`config.mk`:
```
export PLATFORM = asap7
export DESIGN_NAME = dmem_arbiter_flat
export DESIGN_NICKNAME = d
export VERILOG_FILES = /design/src/rtl/dmem_arbiter_if.sv /design/src/rtl/dmem_arbiter.sv /design/src/flat_wrapper.sv
export SDC_FILE = /design/constraint.sdc
export NUM_CORES = 1
export LEC_CHECK = 0
export BUFFER_PORTS_ARGS = -buffer_cell BUFx2_ASAP7_75t_R
export CORE_ASPECT_RATIO = 0.8
export CORE_MARGIN = 1
export CORE_UTILIZATION = 37
export CORNER = WC
export DETAILED_ROUTE_END_ITERATION = 7
export GPL_TIMING_DRIVEN = 0
export HOLD_SLACK_MARGIN = 15.0
export PLACE_DENSITY_LB_ADDON = 0.08
export SKIP_LAST_GASP = 1
export SYNTH_ARGS = -nofsm -noshare
export SYNTH_HDL_FRONTEND = slang
export SYNTH_SLANG_ARGS = --single-unit
```
`constraint.sdc`:
```
# times in ps, capacitances in fF
create_clock -name clk -period 453 [get_ports clk]
set_clock_uncertainty 10 [all_clocks]
set_input_delay 67.95 -clock clk [delete_from_list [all_inputs] [get_ports clk]]
set_output_delay 67.95 -clock clk [all_outputs]
set_load 0.5 [all_outputs]
```
`src/rtl/dmem_arbiter_if.sv`:
```
// dmem_arbiter_if
//   Bundles the two requester ports (core load/store path and external
//   loader/debug port) and the single-port data-memory port of the arbiter.
//
//   Signals:
//     core_req/we/addr/wdata    core request (held until core_gnt)
//     core_gnt/stall            core grant and pipeline hold
//     core_rvalid/rdata         core load return
//     ext_req/we/addr/wdata     external request (held until ext_gnt)
//     ext_gnt                   external grant
//     ext_rvalid/rdata          external load return
//     mem_en/we/addr/wdata      memory command
//     mem_rdata                 memory read data, valid one cycle after a read
//
//   Modports:
//     slave  - the arbiter
//     master - whoever drives the requests and models the memory
interface dmem_arbiter_if #(
  parameter int AW = 8,
  parameter int DW = 8
);
  logic          core_req;
  logic          core_we;
  logic [AW-1:0] core_addr;
  logic [DW-1:0] core_wdata;
  logic          core_gnt;
  logic          core_stall;
  logic          core_rvalid;
  logic [DW-1:0] core_rdata;

  logic          ext_req;
  logic          ext_we;
  logic [AW-1:0] ext_addr;
  logic [DW-1:0] ext_wdata;
  logic          ext_gnt;
  logic          ext_rvalid;
  logic [DW-1:0] ext_rdata;

  logic          mem_en;
  logic          mem_we;
  logic [AW-1:0] mem_addr;
  logic [DW-1:0] mem_wdata;
  logic [DW-1:0] mem_rdata;

  modport slave (
    input  core_req, core_we, core_addr, core_wdata,
    output core_gnt, core_stall, core_rvalid, core_rdata,
    input  ext_req, ext_we, ext_addr, ext_wdata,
    output ext_gnt, ext_rvalid, ext_rdata,
    output mem_en, mem_we, mem_addr, mem_wdata,
    input  mem_rdata
  );

  modport master (
    output core_req, core_we, core_addr, core_wdata,
    input  core_gnt, core_stall, core_rvalid, core_rdata,
    output ext_req, ext_we, ext_addr, ext_wdata,
    input  ext_gnt, ext_rvalid, ext_rdata,
    input  mem_en, mem_we, mem_addr, mem_wdata,
    output mem_rdata
  );
endinterface

```
`src/rtl/dmem_arbiter.sv`:
```
// dmem_arbiter
//   Shares one single-port data memory between the core's load/store path
//   and an external loader/debug port. The core has priority; a saturating
//   starvation counter forces a grant to the external port after it has lost
//   STARVE_MAX consecutive arbitration cycles. Read data comes back one cycle
//   after the grant, steered to the requester that issued the read.
//
//   Ports:
//     clk  - system clock, rising edge
//     rst  - asynchronous, active-low reset
//     bus  - dmem_arbiter_if.slave (requester ports + memory port)
//
//   Parameters:
//     AW, DW      address / data width
//     STARVE_MAX  lost cycles before the external port is forced (>= 1)
module dmem_arbiter #(
  parameter int AW         = 8,
  parameter int DW         = 8,
  parameter int STARVE_MAX = 4
) (
  input  logic            clk,
  input  logic            rst,
  dmem_arbiter_if.slave   bus
);

  localparam int CW = (STARVE_MAX < 1) ? 1 : $clog2(STARVE_MAX + 1);
  localparam logic [CW-1:0] CNT_MAX = CW'(STARVE_MAX);

  typedef enum logic [1:0] {
    OWN_NONE = 2'd0,
    OWN_CORE = 2'd1,
    OWN_EXT  = 2'd2
  } owner_t;

  logic [CW-1:0] starve_cnt_reg;
  owner_t        rd_owner_reg;

  logic force_ext;
  logic core_gnt;
  logic ext_gnt;

  // Grants are gated by rst so nothing reaches memory while reset is held,
  // even though the requesters may keep their requests asserted.
  assign force_ext = bus.ext_req & (starve_cnt_reg == CNT_MAX);
  assign core_gnt  = rst & bus.core_req & ~force_ext;
  assign ext_gnt   = rst & bus.ext_req & (force_ext | ~bus.core_req);

  assign bus.core_gnt   = core_gnt;
  assign bus.ext_gnt    = ext_gnt;
  assign bus.core_stall = rst & bus.core_req & ~core_gnt;

  // Memory command mux; idle command is all zeros.
  always_comb begin
    bus.mem_en    = 1'b0;
    bus.mem_we    = 1'b0;
    bus.mem_addr  = '0;
    bus.mem_wdata = '0;
    if (core_gnt) begin
      bus.mem_en    = 1'b1;
      bus.mem_we    = bus.core_we;
      bus.mem_addr  = bus.core_addr;
      bus.mem_wdata = bus.core_wdata;
    end else if (ext_gnt) begin
      bus.mem_en    = 1'b1;
      bus.mem_we    = bus.ext_we;
      bus.mem_addr  = bus.ext_addr;
      bus.mem_wdata = bus.ext_wdata;
    end
  end

  // Read return: the owner register records who issued last cycle's read.
  assign bus.core_rvalid = (rd_owner_reg == OWN_CORE);
  assign bus.ext_rvalid  = (rd_owner_reg == OWN_EXT);
  assign bus.core_rdata  = (rd_owner_reg == OWN_CORE) ? bus.mem_rdata : '0;
  assign bus.ext_rdata   = (rd_owner_reg == OWN_EXT)  ? bus.mem_rdata : '0;

  always_ff @(posedge clk or negedge rst) begin
    if (!rst) begin
      starve_cnt_reg <= '0;
      rd_owner_reg   <= OWN_NONE;
    end else begin
      // A dropped external request forfeits its accumulated credit.
      if (ext_gnt || !bus.ext_req) begin
        starve_cnt_reg <= '0;
      end else if (starve_cnt_reg != CNT_MAX) begin
        starve_cnt_reg <= starve_cnt_reg + 1'b1;
      end

      if (core_gnt && !bus.core_we) begin
        rd_owner_reg <= OWN_CORE;
      end else if (ext_gnt && !bus.ext_we) begin
        rd_owner_reg <= OWN_EXT;
      end else begin
        rd_owner_reg <= OWN_NONE;
      end
    end
  end

endmodule

```
`src/flat_wrapper.sv`:
```
// flat-port wrapper written by rule: the top's interface ports become plain ports
module dmem_arbiter_flat 
#(
  parameter int AW         = 8,
  parameter int DW         = 8,
  parameter int STARVE_MAX = 4
)
  (clk, rst, bus_core_req, bus_core_we, bus_core_addr, bus_core_wdata, bus_core_gnt, bus_core_stall, bus_core_rvalid, bus_core_rdata, bus_ext_req, bus_ext_we, bus_ext_addr, bus_ext_wdata, bus_ext_gnt, bus_ext_rvalid, bus_ext_rdata, bus_mem_en, bus_mem_we, bus_mem_addr, bus_mem_wdata, bus_mem_rdata);
  dmem_arbiter_if #(.AW(AW), .DW(DW)) bus_i ();
  input  logic clk;
  input  logic rst;
  input wire logic [$bits(bus_i.core_req)-1:0] bus_core_req;
  input wire logic [$bits(bus_i.core_we)-1:0] bus_core_we;
  input wire logic [$bits(bus_i.core_addr)-1:0] bus_core_addr;
  input wire logic [$bits(bus_i.core_wdata)-1:0] bus_core_wdata;
  output wire logic [$bits(bus_i.core_gnt)-1:0] bus_core_gnt;
  output wire logic [$bits(bus_i.core_stall)-1:0] bus_core_stall;
  output wire logic [$bits(bus_i.core_rvalid)-1:0] bus_core_rvalid;
  output wire logic [$bits(bus_i.core_rdata)-1:0] bus_core_rdata;
  input wire logic [$bits(bus_i.ext_req)-1:0] bus_ext_req;
  input wire logic [$bits(bus_i.ext_we)-1:0] bus_ext_we;
  input wire logic [$bits(bus_i.ext_addr)-1:0] bus_ext_addr;
  input wire logic [$bits(bus_i.ext_wdata)-1:0] bus_ext_wdata;
  output wire logic [$bits(bus_i.ext_gnt)-1:0] bus_ext_gnt;
  output wire logic [$bits(bus_i.ext_rvalid)-1:0] bus_ext_rvalid;
  output wire logic [$bits(bus_i.ext_rdata)-1:0] bus_ext_rdata;
  output wire logic [$bits(bus_i.mem_en)-1:0] bus_mem_en;
  output wire logic [$bits(bus_i.mem_we)-1:0] bus_mem_we;
  output wire logic [$bits(bus_i.mem_addr)-1:0] bus_mem_addr;
  output wire logic [$bits(bus_i.mem_wdata)-1:0] bus_mem_wdata;
  input wire logic [$bits(bus_i.mem_rdata)-1:0] bus_mem_rdata;
  assign bus_i.core_req = bus_core_req;
  assign bus_i.core_we = bus_core_we;
  assign bus_i.core_addr = bus_core_addr;
  assign bus_i.core_wdata = bus_core_wdata;
  assign bus_core_gnt = bus_i.core_gnt;
  assign bus_core_stall = bus_i.core_stall;
  assign bus_core_rvalid = bus_i.core_rvalid;
  assign bus_core_rdata = bus_i.core_rdata;
  assign bus_i.ext_req = bus_ext_req;
  assign bus_i.ext_we = bus_ext_we;
  assign bus_i.ext_addr = bus_ext_addr;
  assign bus_i.ext_wdata = bus_ext_wdata;
  assign bus_ext_gnt = bus_i.ext_gnt;
  assign bus_ext_rvalid = bus_i.ext_rvalid;
  assign bus_ext_rdata = bus_i.ext_rdata;
  assign bus_mem_en = bus_i.mem_en;
  assign bus_mem_we = bus_i.mem_we;
  assign bus_mem_addr = bus_i.mem_addr;
  assign bus_mem_wdata = bus_i.mem_wdata;
  assign bus_i.mem_rdata = bus_mem_rdata;
  dmem_arbiter #(.AW(AW), .DW(DW), .STARVE_MAX(STARVE_MAX)) u_core (.clk(clk), .rst(rst), .bus(bus_i));
endmodule
```
==> results of run 1 <==
stage by stage:
stage | cells | setup WS, ps
6_report | 220 | 2.14
5_1_grt | 220 | -10.5
4_1_cts | 220 | 2.20
3_5_place_dp | 212 | 16.3
3_3_place_gp | 212 | 20.8
2_1_floorplan | 94 | 58.8
logic make-up after synthesis:
| group | after synthesis | synth area share |
|---|---|---|
| DFF | 5 | 0.186 |
| and+or+nand+nor | 27 | 0.246 |
| xor gates and xnor gates | 1 | 0.0157 |
| AOI/OAI and AO/OA | 24 | 0.300 |
| other | 1 | 0.00429 |
| buffers and inverters | 32 | 0.247 |
what timing repair did:
action / CTS / global route
gates resized for setup: 1 / 0
hold buffers: 1 / 0
cloned: 0 / 0
setup buffers: 3 / 0
hold endpoints to repair: 5 / 0
endpoints found under the setup margin: 17 / 17
worst min-delay path: cells and delay by family:
kind | cells | cell delay, ps
and+or+nand+nor | 1 | 21
buffers and inverters | 2 | 30
per-layer routing:
layer / up-vias / share of wire
M7: - / 0
M6: 0 / 0
M5: 0 / 0.11
M4: 47 / 0.17
M3: 110 / 0.41
M2: 625 / 0.30
M1: 508 / -
final cells by class:
| class | count | area [um^2] | share of cell area |
|---|---|---|---|
| clock buffers | 4 | 0.292 | 0.0161 |
| inverters | 7 | 0.306 | 0.0169 |
| plain buffers | 25 | 2.23 | 0.123 |
| tie cells | 5 | 0.219 | 0.0120 |
| multi-input cells | 52 | 5.73 | 0.316 |
| repair buffers | 88 | 6.49 | 0.357 |
| well taps | 34 | 0.991 | 0.0546 |
| flip-flops and latches | 5 | 1.90 | 0.104 |
power by group:
| part | internal [mW] | switching (mW) | total, mW |
|---|---|---|---|
| Clock | 0.00687 | 0.00400 | 0.0109 |
| Combinational | 0.0143 | 0.00874 | 0.0233 |
| Sequential | 0.00715 | 0.000360 | 0.00752 |
| Total | 0.0284 | 0.0131 | 0.0417 |
worst paths after layout:
path	start	end	slack, ps	cells after the start
min in group asynchronous	rst	u_core.starve_cnt_reg[1]	46	2
setup reg to reg	u_core.starve_cnt_reg[1]	u_core.rd_owner_reg[0]	154	5
hold / removal	bus_ext_we	u_core.rd_owner_reg[1]	35	3
hold reg to reg	u_core.starve_cnt_reg[2]	u_core.starve_cnt_reg[2]	140	3
max in group asynchronous	rst	u_core.rd_owner_reg[0]	366	2
setup / recovery	u_core.starve_cnt_reg[1]	bus_mem_addr[4]	2	7
cell usage in the layout (no fill, tap or decap), drive strengths merged:
cell type	n
DFFASRHQN	5
OA31	1
AND5	1
NAND2	1
BUF	117
OA21	1
AOI211	1
AOI22	1
XNOR2	1
AND2	6
AND3	18
TIEHI	5
OR3	1
AO32	17
OAI21	2
INV	7
AOI221	1
==> metrics.md, run 1 <==
| Metric | Value |
|---|---|
| Outcome | completed |
| I/O Buffers | 84 |
| Setup tns final | 0 ps |
| Remaining global-route overflow | 0 |
| Crit. End Element | primary output |
| Initial core utilization | 0.381 |
| Cell taking the most area after synthesis | AO32x1 |
| Hold Vio Cnt, Final | 0 |
| CTS tree | built |
| M2 WL | 95 um |
| Ratio of cells with drive above 1 in the final layout | 0.683 |
| Synth top cells by count | AND3x1 (18), AO32x1 (17), BUFx2 (14) |
| Number of global-route vias before repair | 1,359 |
| Mapped cell area | 10.2 um^2 |
| Fillers | 161 |
| Peak VDD IR | 1.02 mV |
| Crit-path max FO | 9 |
| DRT Pass-1 Iters | 1 |
| WL M3 | 131 um |
| CP bufs+invs | 4 |
| Endpoints failing setup | 0 |
| Ys async rst share | 1.00 |
| Largest register FFs | 3 |
| Reg clk slew, reported paths | 18 ps |
| First-pass GRT wire length | 494 um |
| Slew Viols, Final | 0 |
| M2 usage | 0.131 |
| Slew HR | 0.720 |
| Worst-Margin Slew | 89.6 ps |
| Skew-Pair Late Insertion Delay | 52 ps |
| Routed wl M4 | 54 um |
| Max Cap Violations | 0 |
| Design Power | 0.0417 mW |
| N_diodes | 0 |
| Synth unique cells | 21 |
| Critical path's largest stage delay | 91 ps |
| GPL Wtd Cong | 0.500 |
| Total CTS buffers | 3 |
| Residual DRC | 0 |
| Via count | 1,290 |
| Most used DFF post-synth | DFFASRHQNx1 |
| Max clock buf depth | 2 |
| Die area | 52.7 um^2 |
| LEAKAGE | 254 nW |
| P per Cell Area | 2300 nW/um^2 |
| Avg Cell Area, Syn | 0.113 um^2 |
| #FFs+latches synth | 5 |
| Fin crit period | 451 ps |
| Htree depth | 1 |
| Post-Synthesis Cells | 90 |
| RSZ-0062 raised after global routing | yes |
| CTS sink cnt | 5 |
| Fmax achieved | 2220 MHz |
| Dpl hpwl | 272 um |
| Grt M4 use | 0.0521 |
| Most numerous cell in the Yosys netlist | AND3x1 |
| Yosys warns | 1 |
| GRT Max-Usage Layer | M2 |
| Slowest CP cell | DFFASRHQNx1 |
| Final period utilization | 0.995 |
| Critical Path Source Type | flip-flop |
| Die extent in x | 7.87 um |
| Synth top area cells | AO32x1 (19%), DFFASRHQNx1 (19%), AND3x1 (15%), BUFx2 (10%), BUFx3 (7.7%) |
| Worst path required time | 375 ps |
| Row count | 17 |
| Hold slack final | 35.2 ps |
| Fin area | 18.2 um^2 |
| M3 Usage GRT | 0.128 |
| Core area | 26.8 um^2 |
| CP delay by family, top | buffers and inverters |
| Largest net degree at the start of global routing | 11 |
| Routed WL per cell | 1.45 um |
| Nets@finish | 233 |
| Post-DR vias/cell | 5.86 |
| IO Count | 85 |
| Kind of critical path | flip-flop to primary output |
| Arrival @ worst endpoint | 373 ps |
| CP cell instances | BUFx6f, NAND2x2, OA31x2, BUFx6f, AO32x1, BUFx2, BUFx2 |
| Final ANT Viol Nets | 0 |
| Register area share after synthesis | 0.186 |
| Area Overhead vs Synth | 78.1% |
| Area of placed instances | 17.5 um^2 |
| Total Routing Usage GR | 0.0713 |
| Die height | 6.69 um |
| Final core occ | 0.678 |
| Clock Root Buffer | BUFx2 |
| Top cell type's share of synthesized area | 0.195 |
| Final wirelength | 319 um |
| DR iter-0 viols | 0 |
| Hold crit path type | input pin to flip-flop |
(Power assumes the default switching activity.)
==> run 2, diff against run 1 <==
==> constraint.sdc (replaced) <==
# times in ps, capacitances in fF
create_clock -name clk -period 490 [get_ports clk]
set_clock_uncertainty 10 [all_clocks]
set_input_delay 73.5 -clock clk [delete_from_list [all_inputs] [get_ports clk]]
set_output_delay 73.5 -clock clk [all_outputs]
set_load 0.5 [all_outputs]
==> run 2 against run 1 <==
  * Cell count shrank 0.45%
  * Utilization decreased by 0.33 points
  * Total power fell by 8.1%
  * Critical path depth unchanged
  * Sequential power is 7.6% lower
  * Critical path type unchanged
  * Largest cell class unchanged
  * Highest routed layer unchanged
==> metrics.md, run 2 (synthesis results as in run 1) <==
| Metric | Value |
|---|---|
| N_diodes | 0 |
| Largest register FFs | 3 |
| Post-Place Worst Slack | 43.1 ps |
| Final ANT Viol Nets | 0 |
| Row count | 17 |
| Final wirelength | 318 um |
| Design Power | 0.0383 mW |
| DRT Pass-1 Iters | 3 |
| Fmax achieved | 2130 MHz |
| First-pass GRT wire length | 492 um |
| Critical path's largest stage delay | 92 ps |
| Slew Viols, Final | 0 |
| Post-DR vias/cell | 5.79 |
| CP most frequent cell | BUFx2 |
| DR iter-0 viols | 10 |
| Ratio of cells with drive above 1 in the final layout | 0.681 |
| Die height | 6.69 um |
| Peak VDD IR | 0.931 mV |
| Clock Root Buffer | BUFx2 |
| Max clock buf depth | 2 |
| Hold Vio Cnt, Final | 0 |
| Reg clk slew, reported paths | 18 ps |
| Routed WL per cell | 1.45 um |
| Largest net degree at the start of global routing | 12 |
| Worst-Margin Slew | 89.0 ps |
| Hold crit path type | input pin to asynchronous set/reset pin |
| Skew-Pair Late Insertion Delay | 52 ps |
| Total Routing Usage GR | 0.0715 |
| Dpl hpwl | 272 um |
| Layout Cells excl Fill | 219 |
| CP bufs+invs | 4 |
| Most common cell after layout, fill and taps aside | BUFx2 |
| GPL Wtd Cong | 0.500 |
| Max Cap Violations | 0 |
| P per Cell Area | 2120 nW/um^2 |
| Die extent in x | 7.87 um |
| Hold slack final | 36.9 ps |
| Setup tns final | 0 ps |
| Kind of critical path | flip-flop to primary output |
| Stages on worst setup path | 7 |
| Number of global-route vias before repair | 1,352 |
| Htree depth | 1 |
| Crit-path max FO | 10 |
| Core area | 26.8 um^2 |
| Die area | 52.7 um^2 |
| Inst Count DP | 212 |
| Endpoints failing setup | 0 |
| Final period utilization | 0.957 |
| Most frequent cells in the layout | BUFx2 (104), AND3x1 (18), AO32x1 (17) |
| Via count | 1,267 |
| LEAKAGE | 252 nW |
| Remaining global-route overflow | 0 |
| Arrival @ worst endpoint | 385 ps |
| Initial core utilization | 0.381 |
| I/O Buffers | 84 |
| RSZ-0062 raised after global routing | no |
| Nets@finish | 232 |
| CTS sink cnt | 5 |
| Critical Path Source Type | flip-flop |
| Residual DRC | 0 |
| CTS tree | built |
| Crit. End Element | primary output |
| CP delay by family, top | buffers and inverters |
| Fillers | 160 |
| Fin crit period | 469 ps |
| CP cell instances | BUFx6f, NAND2x2, OAI21x1, BUFx2, AO32x1, BUFx2, BUFx2 |
| Worst path required time | 407 ps |
| Slew HR | 0.722 |
| Final worst slack | 21.3 ps |
| Outcome | completed |
| FF-to-FF path depth | 5 |
| Total CTS buffers | 3 |
| IO Count | 85 |
| Area Overhead vs Synth | 77.3% |
| Slowest CP cell | DFFASRHQNx1 |
run 2: final cells by class:
type | count | area [um^2] | area share
Inverter | 7 | 0.306 | 0.0169
Tie cell | 5 | 0.219 | 0.0121
Timing Repair Buffer | 87 | 6.42 | 0.355
Buffer | 25 | 2.22 | 0.123
Clock buffer | 4 | 0.292 | 0.0161
Multi-Input combinational cell | 52 | 5.73 | 0.317
Tap cell | 34 | 0.991 | 0.0549
Sequential cell | 5 | 1.90 | 0.105
run 2: worst register-to-register path: stages (launching register included):
cell and delay [ps]:
DFFASRHQNx1 92, BUFx6f 40, NAND2x2 21, OA31x2 54
BUFx12f 31, AND2x2 28
run 2: metal layers:
layer / vias to the layer above / part of all wire / track usage / routed length, um
M7: - / 0 / 0 / 0
M1: 506 / - / - / -
M3: 103 / 0.41 / 0.126 / 130
M5: 0 / 0.12 / 0.0458 / 37
M2: 610 / 0.31 / 0.132 / 97
M4: 48 / 0.16 / 0.0537 / 52
M6: 0 / 0 / 0 / 0
run 2: final timing paths:
check | startpoint | endpoint | slack, ps
worst max-delay path | u_core.starve_cnt_reg[1] | bus_mem_addr[4] | 21
worst min-delay path | rst | u_core.starve_cnt_reg[0] | 37
worst max register to register | u_core.starve_cnt_reg[1] | u_core.rd_owner_reg[0] | 183
worst min register to register | u_core.starve_cnt_reg[1] | u_core.starve_cnt_reg[0] | 123
max in group asynchronous | rst | u_core.rd_owner_reg[1] | 410
min in group clk | bus_ext_we | u_core.rd_owner_reg[1] | 41
run 2: timing repair:
| item | in CTS | in global routing |
|---|---|---|
| setup buffers | 1 | 1 |
| hold buffers | 1 | 0 |
| setup endpoints to repair | 8 | 7 |
| resized for setup | 0 | 0 |
| hold endpoints to repair | 5 | 0 |
run 2: through the flow:
stage               cell area, um^2  utilization
floorplan                      10.4            -
global placement               17.5        0.653
detailed placement             17.5        0.653
CTS                            17.9        0.669
global route                   18.1        0.675
finish                         18.1        0.675
run 2: power breakdown:
part	total [mW]	switching, mW	internal, mW
logic	0.0214	0.00802	0.0131
registers	0.00695	0.000333	0.00661
clock network	0.0100	0.00368	0.00635
==> run 3, diff against run 2 <==
--- a/config.mk
+++ b/config.mk
@@ -8,7 +8,7 @@
 export BUFFER_PORTS_ARGS = -buffer_cell BUFx2_ASAP7_75t_R
 export CORE_ASPECT_RATIO = 0.8
 export CORE_MARGIN = 1
-export CORE_UTILIZATION = 37
+export CORE_UTILIZATION = 40
 export CORNER = WC
 export DETAILED_ROUTE_END_ITERATION = 7
 export GPL_TIMING_DRIVEN = 0
==> constraint.sdc (replaced) <==
# times in ps, capacitances in fF
create_clock -name clk -period 540 [get_ports clk]
set_clock_uncertainty 10 [all_clocks]
set_input_delay 81 -clock clk [delete_from_list [all_inputs] [get_ports clk]]
set_output_delay 81 -clock clk [all_outputs]
set_load 0.5 [all_outputs]
==> run 3 against run 2 <==
  * Sequential cell count stayed put
  * Wire length is 3.1% higher
  * Design area is 1.9% lower
  * Non-clock buffer count is 3 lower
  * Cell count is 2.3% lower
  * Count of clock-buffer cells in the layout stayed put
  * Worst setup slack better by 9.0 ps
  * Register-to-register slack better by 6 ps
  * Via count is 0.71% lower
  * Critical endpoint is now bus_mem_wdata[1]
  * Largest cell class unchanged
  * Highest routed layer unchanged
==> metrics.md, run 3 (synthesis results as in run 1) <==
| Metric | Value |
|---|---|
| Outcome | completed |
| CTS tree | built |
| Slowest CP cell | DFFASRHQNx1 |
| Via count | 1,258 |
| Die height | 6.51 um |
| Final ANT Viol Nets | 0 |
| Critical Path Sink | bus_mem_wdata[1] |
| Hold Vio Cnt, Final | 0 |
| Die area | 49.8 um^2 |
| Sequential Power Share | 0.189 |
| Crit-path max FO | 10 |
| Critical path's largest stage delay | 130 ps |
| FF-to-FF path depth | 4 |
| Final wirelength | 328 um |
| Final core occ | 0.730 |
| LEAKAGE | 246 nW |
| I/O Buffers | 84 |
| Core area | 24.3 um^2 |
| Sw frac | 0.316 |
| IO Count | 85 |
| Ratio of cells with drive above 1 in the final layout | 0.676 |
| Fin crit period | 510 ps |
| Worst-Margin Slew | 106 ps |
| Die extent in x | 7.64 um |
| Crit. End Element | primary output |
| Post CTS Setup Buffer Count | 0 |
| Hold crit path type | input pin to asynchronous set/reset pin |
| Max clock buf depth | 2 |
| Largest net degree at the start of global routing | 12 |
| Slew HR | 0.669 |
| N_diodes | 0 |
| Most frequent cells in the layout | BUFx2 (102), AND3x1 (18), AO32x1 (17) |
| Most common cell after layout, fill and taps aside | BUFx2 |
| Worst path required time | 449 ps |
| Largest register FFs | 3 |
| Stages on worst setup path | 6 |
| Worst setup startpoint | u_core.starve_cnt_reg[0] |
| Dpl hpwl | 288 um |
| Total Routing Usage GR | 0.0802 |
| CP bufs+invs | 3 |
| Cell Int Power | 0.0233 mW |
| Fmax achieved | 1960 MHz |
| Max Cap Violations | 0 |
| Remaining global-route overflow | 0 |
| Post-cts repair resize count | 0 |
| Area Overhead vs Synth | 73.8% |
| Critical Path Source Type | flip-flop |
| Arrival @ worst endpoint | 419 ps |
| Hold-fix buffers at CTS | 0 |
| DR iter-0 viols | 44 |
| RR Startpoint | u_core.starve_cnt_reg[0] |
| Clk pwr share | 0.266 |
| Clock Root Buffer | BUFx2 |
| Post-DR vias/cell | 5.88 |
| DRT Pass-1 Iters | 2 |
| Slew Viols, Final | 0 |
| Endpoints failing setup | 0 |
| Final period utilization | 0.944 |
| Kind of critical path | flip-flop to primary output |
| First-pass GRT wire length | 527 um |
| RSZ-0062 raised after global routing | no |
| Number of global-route vias before repair | 1,307 |
| CP cell instances | NAND2x2, OA31x2, BUFx12f, AO32x1, BUFx3, BUFx2 |
| Nets@finish | 229 |
| Total CTS buffers | 3 |
| Setup tns final | 0 ps |
| Routed WL per cell | 1.53 um |
| Residual DRC | 0 |
| Internal reg-to-reg setup slack | 189 ps |
| Row count | 16 |
| GPL Wtd Cong | 0.519 |
| CTS sink cnt | 5 |
| Htree depth | 1 |
| Initial core utilization | 0.420 |
| Comb pwr share | 0.544 |
| CP delay by family, top | flip-flops |
| P per Cell Area | 1940 nW/um^2 |
| Reg clk slew, reported paths | 19 ps |
| P_sw | 0.0109 mW |
| Peak VDD IR | 1.20 mV |
| Reg2Reg Capture Point | u_core.rd_owner_reg[0] |
| Skew-Pair Late Insertion Delay | 51 ps |
run 3: changes by cell type in the layout (fill, tap and decap cells not counted), sizes merged:
| cell | previous run | this run |
|---|---|---|
| BUF | 116 | 113 |
run 3: how the worst min path moves through the flow:
stage               depth (start not counted)  start  slack [ps]                        to
floorplan                                   0    rst          43    u_core.rd_owner_reg[0]
global placement                            1    rst          78  u_core.starve_cnt_reg[0]
detailed placement                          1    rst          79  u_core.starve_cnt_reg[0]
CTS                                         1    rst          21  u_core.starve_cnt_reg[0]
global route                                1    rst          21  u_core.starve_cnt_reg[0]
finish                                      1    rst          21  u_core.starve_cnt_reg[0]
run 3: power by group through the flow:
| stage | logic (mW) | registers [mW] | clock network, mW |
|---|---|---|---|
| 4_1_cts | 0.0188 | 0.00650 | 0.00916 |
| 6_report | 0.0187 | 0.00650 | 0.00916 |
| 3_3_place_gp | 0.0185 | 0.00659 | 0 |
| 3_5_place_dp | 0.0188 | 0.00660 | 0 |
| 5_1_grt | 0.0197 | 0.00653 | 0.00956 |
| 2_1_floorplan | 0.00991 | 0.00655 | 0 |
run 3: worst reg2reg max path: cells and delay by family (launching register included):
family,cells,stage delay (ps)
flops,1,130
buf+inv,1,39
simple gates,2,71
compound gates,1,70
run 3: per-layer routing:
layer,vias up,wire length (um),track usage
M7,-,0,0
M6,0,0,0
M5,0,48,0.0657
M4,52,51,0.0507
M3,113,138,0.147
M2,593,89,0.137
M1,500,-,-
run 3: final cells by class:
cell class              count  area [um^2]
clock buffers               4        0.292
repair buffers             84         6.12
plain buffers              25         2.22
tie cells                   5        0.219
inverters                   7        0.306
well taps                  32        0.933
multi-input cells          52         5.73
flip-flops and latches      5         1.90
fillers                   139         6.55
run 3: through the flow:
| stage | power (mW) | hold slack, ps | std cells | area [um^2] | setup slack [ps] |
|---|---|---|---|---|---|
| floorplan | 0.0165 | 42.8 | 94 | 10.4 | 133 |
| global placement | 0.0251 | 78.2 | 210 | 17.4 | 82.6 |
| detailed placement | 0.0254 | 79.1 | 210 | 17.4 | 77.9 |
| CTS | 0.0345 | 21.2 | 214 | 17.7 | 29.1 |
| global route | 0.0358 | 20.9 | 214 | 17.7 | 15.4 |
| finish | 0.0344 | 21.0 | 214 | 17.7 | 30.2 |
